[src/rtl/stage_id_pipe.sv]
// stage_id_pipe: decode stage with register file, load-use hazard detection and ID/EX register.
// Ports:
//   Clk, Rst                      rising-edge clock, asynchronous active-low reset
//   Instruction_in, InValid_in    instruction held in IF/ID and its valid flag
//   PCAddResult_in                PC+4 from IF/ID
//   Ctrl_in, ZeroExt_in           decoded control word and immediate extension mode
//   WriteRegister_in, WriteData_in, RegWrite_in   writeback port from WB
//   Flush_in                      squash the instruction currently in ID
//   Stall_out                     combinational request to hold PC and IF/ID
//   Valid_out, Ctrl_out, PCAddResult_out, ReadData1_out, ReadData2_out,
//   Imm_out, rs_out, rt_out, rd_out   ID/EX pipeline register contents
module stage_id_pipe #(
    parameter int DATA_W      = 32,
    parameter int NUM_REGS    = 32,
    parameter int CTRL_W      = 16,
    parameter int MEMREAD_BIT = 3
) (
    input  logic              Clk,
    input  logic              Rst,
    input  logic [31:0]       Instruction_in,
    input  logic              InValid_in,
    input  logic [DATA_W-1:0] PCAddResult_in,
    input  logic [CTRL_W-1:0] Ctrl_in,
    input  logic              ZeroExt_in,
    input  logic [4:0]        WriteRegister_in,
    input  logic [DATA_W-1:0] WriteData_in,
    input  logic              RegWrite_in,
    input  logic              Flush_in,
    output logic              Stall_out,
    output logic              Valid_out,
    output logic [CTRL_W-1:0] Ctrl_out,
    output logic [DATA_W-1:0] PCAddResult_out,
    output logic [DATA_W-1:0] ReadData1_out,
    output logic [DATA_W-1:0] ReadData2_out,
    output logic [DATA_W-1:0] Imm_out,
    output logic [4:0]        rs_out,
    output logic [4:0]        rt_out,
    output logic [4:0]        rd_out
);
    // Sized for the full 5-bit index space; entries at or above NUM_REGS are never written and
    // always read as 0, so they reduce to constants.
    logic [DATA_W-1:0] regFile [32];
    logic [4:0]        rs, rt, rd;
    logic [15:0]       imm16;
    logic [DATA_W-1:0] readData1, readData2, immExt;
    logic              wrHit, hz, issue;
    logic              unusedOpcode;

    assign rs           = Instruction_in[25:21];
    assign rt           = Instruction_in[20:16];
    assign rd           = Instruction_in[15:11];
    assign imm16        = Instruction_in[15:0];
    assign unusedOpcode = ^Instruction_in[31:26];

    assign wrHit = RegWrite_in && WriteRegister_in != 5'd0 && {27'd0, WriteRegister_in} < NUM_REGS;

    // Same-cycle writeback is forwarded so an ID read never sees the stale value.
    assign readData1 = (rs == 5'd0 || {27'd0, rs} >= NUM_REGS) ? '0 :
                       (wrHit && WriteRegister_in == rs) ? WriteData_in : regFile[rs];
    assign readData2 = (rt == 5'd0 || {27'd0, rt} >= NUM_REGS) ? '0 :
                       (wrHit && WriteRegister_in == rt) ? WriteData_in : regFile[rt];

    assign immExt = {{(DATA_W-16){ZeroExt_in ? 1'b0 : imm16[15]}}, imm16};

    // A load sitting in ID/EX whose destination is a source of the ID instruction.
    assign hz = InValid_in && Valid_out && Ctrl_out[MEMREAD_BIT] && rt_out != 5'd0 &&
                (rt_out == rs || rt_out == rt);

    // A flush discards the ID instruction anyway, so holding IF/ID would be pointless.
    assign Stall_out = hz && !Flush_in;
    assign issue     = InValid_in && !Flush_in && !hz;

    always_ff @(posedge Clk or negedge Rst) begin
        if (!Rst) begin
            for (int i = 0; i < 32; i++) regFile[i] <= '0;
        end else if (wrHit) begin
            regFile[WriteRegister_in] <= WriteData_in;
        end
    end

    // Data fields load unconditionally; a bubble is marked only by Valid_out/Ctrl_out.
    always_ff @(posedge Clk or negedge Rst) begin
        if (!Rst) begin
            Valid_out       <= 1'b0;
            Ctrl_out        <= '0;
            PCAddResult_out <= '0;
            ReadData1_out   <= '0;
            ReadData2_out   <= '0;
            Imm_out         <= '0;
            rs_out          <= '0;
            rt_out          <= '0;
            rd_out          <= '0;
        end else begin
            Valid_out       <= issue;
            Ctrl_out        <= issue ? Ctrl_in : '0;
            PCAddResult_out <= PCAddResult_in;
            ReadData1_out   <= readData1;
            ReadData2_out   <= readData2;
            Imm_out         <= immExt;
            rs_out          <= rs;
            rt_out          <= rt;
            rd_out          <= rd;
        end
    end
endmodule
[config.mk]
export PLATFORM = asap7
export DESIGN_NAME = stage_id_pipe
export DESIGN_NICKNAME = d
export VERILOG_FILES = /design/src/rtl/stage_id_pipe.sv
export SDC_FILE = /design/constraint.sdc
export NUM_CORES = 2
export LEC_CHECK = 0
export BUFFER_PORTS_ARGS = -buffer_cell BUFx2_ASAP7_75t_R
export CAP_MARGIN = 10
export CORE_MARGIN = 1.2
export CORE_UTILIZATION = 30
export CORNER = WC
export CTS_CLUSTER_SIZE = 16
export DETAILED_ROUTE_END_ITERATION = 10
export GPL_TIMING_DRIVEN = 0
export PLACE_DENSITY_LB_ADDON = 0.1
export SETUP_SLACK_MARGIN = 15.0
export SYNTH_ARGS = -nofsm -noshare
export SYNTH_HDL_FRONTEND = slang
export SYNTH_SLANG_ARGS = --single-unit
[constraint.sdc]
# times in ps, capacitances in fF
create_clock -name Clk -period 360 [get_ports Clk]
set_input_delay 18 -clock Clk [delete_from_list [all_inputs] [get_ports Clk]]
set_output_delay 18 -clock Clk [all_outputs]
set_load 5 [all_outputs]
==> impl_metrics.py <==
metrics = {
    "die": {
        "pin_count": 284,
        "design.core.area_mm2": 0.00325,
        "fp.dieArea_mm2": 0.00355,
        "die_w_um": 59.6,
        "start_util": 0.301,
        "die_height_um": 59.6,
        "rows": 211,
    },
    "route": {
        "antenna_violating_nets_post_route": 0,
        "route.vias.total": 97700,
        "wl_m4_mm": 9.48,
        "wl_m2_mm": 19.3,
        "wire_length_after_detailed_routing_mm": 59.5,
        "detail_route.first_pass.iterations": 6,
        "drtIter0Drc": 2873,
        "m3RoutedLength_mm": 24.8,
        "detail_route.wl_per_cell_um": 5.67,
        "post_drt_via_cell_ratio": 9.32,
        "drc": 0,
    },
    "finish": {
        "layout.cells.most_common_list": "AO21x1_ASAP7_75t_R, BUFx2_ASAP7_75t_R, DFFASRHQNx1_ASAP7_75t_R, TIEHIx1_ASAP7_75t_R, NOR2x1_ASAP7_75t_R",
        "final_nets": 9957,
        "postLayoutCellArea_mm2": 0.00122,
        "diodes": 0,
        "layout.cells.most_common": "AO21x1_ASAP7_75t_R",
        "final_core_utilization": 0.374,
        "drive_gt1_frac": 0.335,
        "area_delta_synth_final_pct": 24.3,
    },
    "place": {
        "detailed_place.area_mm2": 0.00109,
        "io_buffer_count": 274,
        "gp_routability_congestion": 0.751,
        "post-dp-hpwl_mm": 42.6,
    },
    "run_status": {
        "status": "finished with violations",
        "violations": "setup timing",
    },
    "cts": {
        "numClockSinks": 1132,
        "cts_tree": "done",
        "path_clk_slew_ps": 19,
        "numCtsBuffers": 86,
        "clkLatencyLatePin_ps": 175,
        "htree_levels": 3,
        "clk_path_buf_depth": 4,
        "clock-root-buffer": "BUFx16f_ASAP7_75t_R",
    },
    "power": {
        "power.leakage_nw": 12000,
        "p_per_area_mw_per_mm2": 9170,
        "total_power_mw": 11.2,
        "vdd_drop_max_uv": 3920,
    },
    "logic_synthesis": {
        "syn-cell-area_um2": 981,
        "yosys.cell_types.count": 43,
        "yosys_most_used_dff": "DFFASRHQNx1_ASAP7_75t_R",
        "yosysSeqAreaShare": 0.437,
        "post_synthesis_cells": 7374,
        "syn_avg_cell_area_um2": 0.133,
        "ys_seq_elements": 1132,
        "synth_top_area_cell": "DFFASRHQNx1_ASAP7_75t_R",
        "synth_top_area_frac": 0.437,
        "synthArstFlopShare": 1.00,
        "netlist_top_cells_area": "DFFASRHQNx1_ASAP7_75t_R, AO21x1_ASAP7_75t_R, NOR2x1_ASAP7_75t_R",
        "count_of_synthesis_stage_warnings_from_yosys": 1,
    },
    "global_routing": {
        "grt_usage": 0.190,
        "first_global_vias": 75300,
        "grt_max_degree": 70,
        "grt_pass1_wl_mm": 72.5,
        "final_global_route_overflow_total": 0,
    },
    "sta": {
        "finalClockSkew_ps": 23.3,
        "max_slew.worst_pin.slew_ps": 225,
        "timing.fmax_mhz": 1800,
        "hold_viol_final": 0,
        "max_slew_headroom_at_the_worst_pin": 0.296,
        "hold_slack_ps": 22.2,
        "final.min_clock_period_ps": 555,
        "period_share": 1.54,
        "rsz0062_at_grt": "true",
        "timing.setup.tns_ps": -14207,
        "endpoints_failing_setup": 358,
        "final-max-slew-violation-count": 0,
        "setup_slack_ps": -195,
    },
    "job": {
        "cap_violations": 0,
    },
    "worst_setup_path": {
        "start_kind": "register",
        "arrival_ps": 537,
        "timing.critical_path.fanout_max": 4,
        "end_kind": "output pin",
        "worst-setup-path-type": "register to output pin",
        "worst-endpoint-required_ps": 342,
    },
    "hold_path": {
        "timing.hold.worst.class": "primary input to asynchronous set/reset pin",
    },
}
## cell usage after synthesis, types with 78 or more instances
cell and number:
AO21x1_ASAP7_75t_R 1448, BUFx2_ASAP7_75t_R 580, AO32x1_ASAP7_75t_R 87, OR3x1_ASAP7_75t_R 192, AOI22x1_ASAP7_75t_R 108, AND3x1_ASAP7_75t_R 78
DFFASRHQNx1_ASAP7_75t_R 1132, AND2x2_ASAP7_75t_R 410, OA211x2_ASAP7_75t_R 538, INVx1_ASAP7_75t_R 586, BUFx3_ASAP7_75t_R 147, NOR2x1_ASAP7_75t_R 1036
NAND2x1_ASAP7_75t_R 624
## critical path: stages, from the launching register on
cell and delay (ps):
DFFASRHQNx1_ASAP7_75t_R 106, XNOR2x2_ASAP7_75t_R 63, OR5x1_ASAP7_75t_R 71, AO21x1_ASAP7_75t_R 42, INVx1_ASAP7_75t_R 21, AND3x4_ASAP7_75t_R 41
BUFx6f_ASAP7_75t_R 29
## metal layers
metal  track usage  share of wire
M2           0.392           0.32
M4           0.110           0.16
M6         0.00672         0.0047
M5          0.0962          0.084
M7          0.0172          0.011
M3           0.336           0.42
## cell families after synthesis
| kind of cell | synth area share |
|---|---|
| xor+xnor | 0.00327 |
| other cells | 0.0000446 |
| flops | 0.437 |
| buf+inv | 0.0893 |
| simple gates | 0.222 |
| compound gates | 0.248 |
## final cells by class
| type | count | area (um^2) |
|---|---|---|
| inverters | 594 | 26.5 |
| fillers | 16200 | 2040 |
| repair inverters | 1 | 0.0583 |
| flip-flops and latches | 1132 | 429 |
| well taps | 635 | 18.5 |
| clock buffers | 100 | 38.9 |
| plain buffers | 726 | 73.5 |
| repair buffers | 1283 | 112 |
| multi-input cells | 4878 | 470 |
| clock inverters | 5 | 0.700 |
| tie cells | 1132 | 49.5 |
## through the flow
step,setup slack [ps],cells
3_3_place_gp,-3796,9414
2_1_floorplan,-27.6,8505
5_1_grt,-217,10500
4_1_cts,-213,10400
6_report,-195,10500
3_5_place_dp,-366,9434
## worst paths after layout
kind	from	end	slack, ps	cells after the start
worst max-delay path	rt_out[1]$_DFF_PN0_	Stall_out	-195	6
max in group asynchronous	Rst	PCAddResult_out[7]$_DFF_PN0_	-45	11
worst min-delay path	Rst	Ctrl_out[10]$_DFF_PN0_	22	6
worst max register to register	regFile[640]$_DFFE_PN0P_	ReadData1_out[0]$_DFF_PN0_	-138	7
worst min register to register	regFile[280]$_DFFE_PN0P_	regFile[280]$_DFFE_PN0P_	108	2
min in group Clk	WriteData_in[24]	regFile[344]$_DFFE_PN0P_	23	6
## what timing repair did
action,CTS,global route
gates cloned,3,14
hold buffers,643,1
endpoints found under the hold margin,1424,128
endpoints found under the setup margin,304,674
pin swaps,220,102
setup buffers,265,67
## sequential cells by signal, indices dropped and copies added (netlist names)
name,flops
PCAddResult_out,32
Ctrl_out,16
ReadData2_out,32
Valid_out,1
regFile,992
Imm_out,13
rd_out,4
rs_out,5
ReadData1_out,32
rt_out,5
## where the power goes
part	total, mW	leakage (nW)	internal (mW)	switching, mW
combinational	3.80	8220	1.92	1.87
sequential	4.29	2910	3.55	0.733
clock	3.09	879	1.92	1.17
total	11.2	12000	7.40	3.77
(Power assumes the default switching activity.)
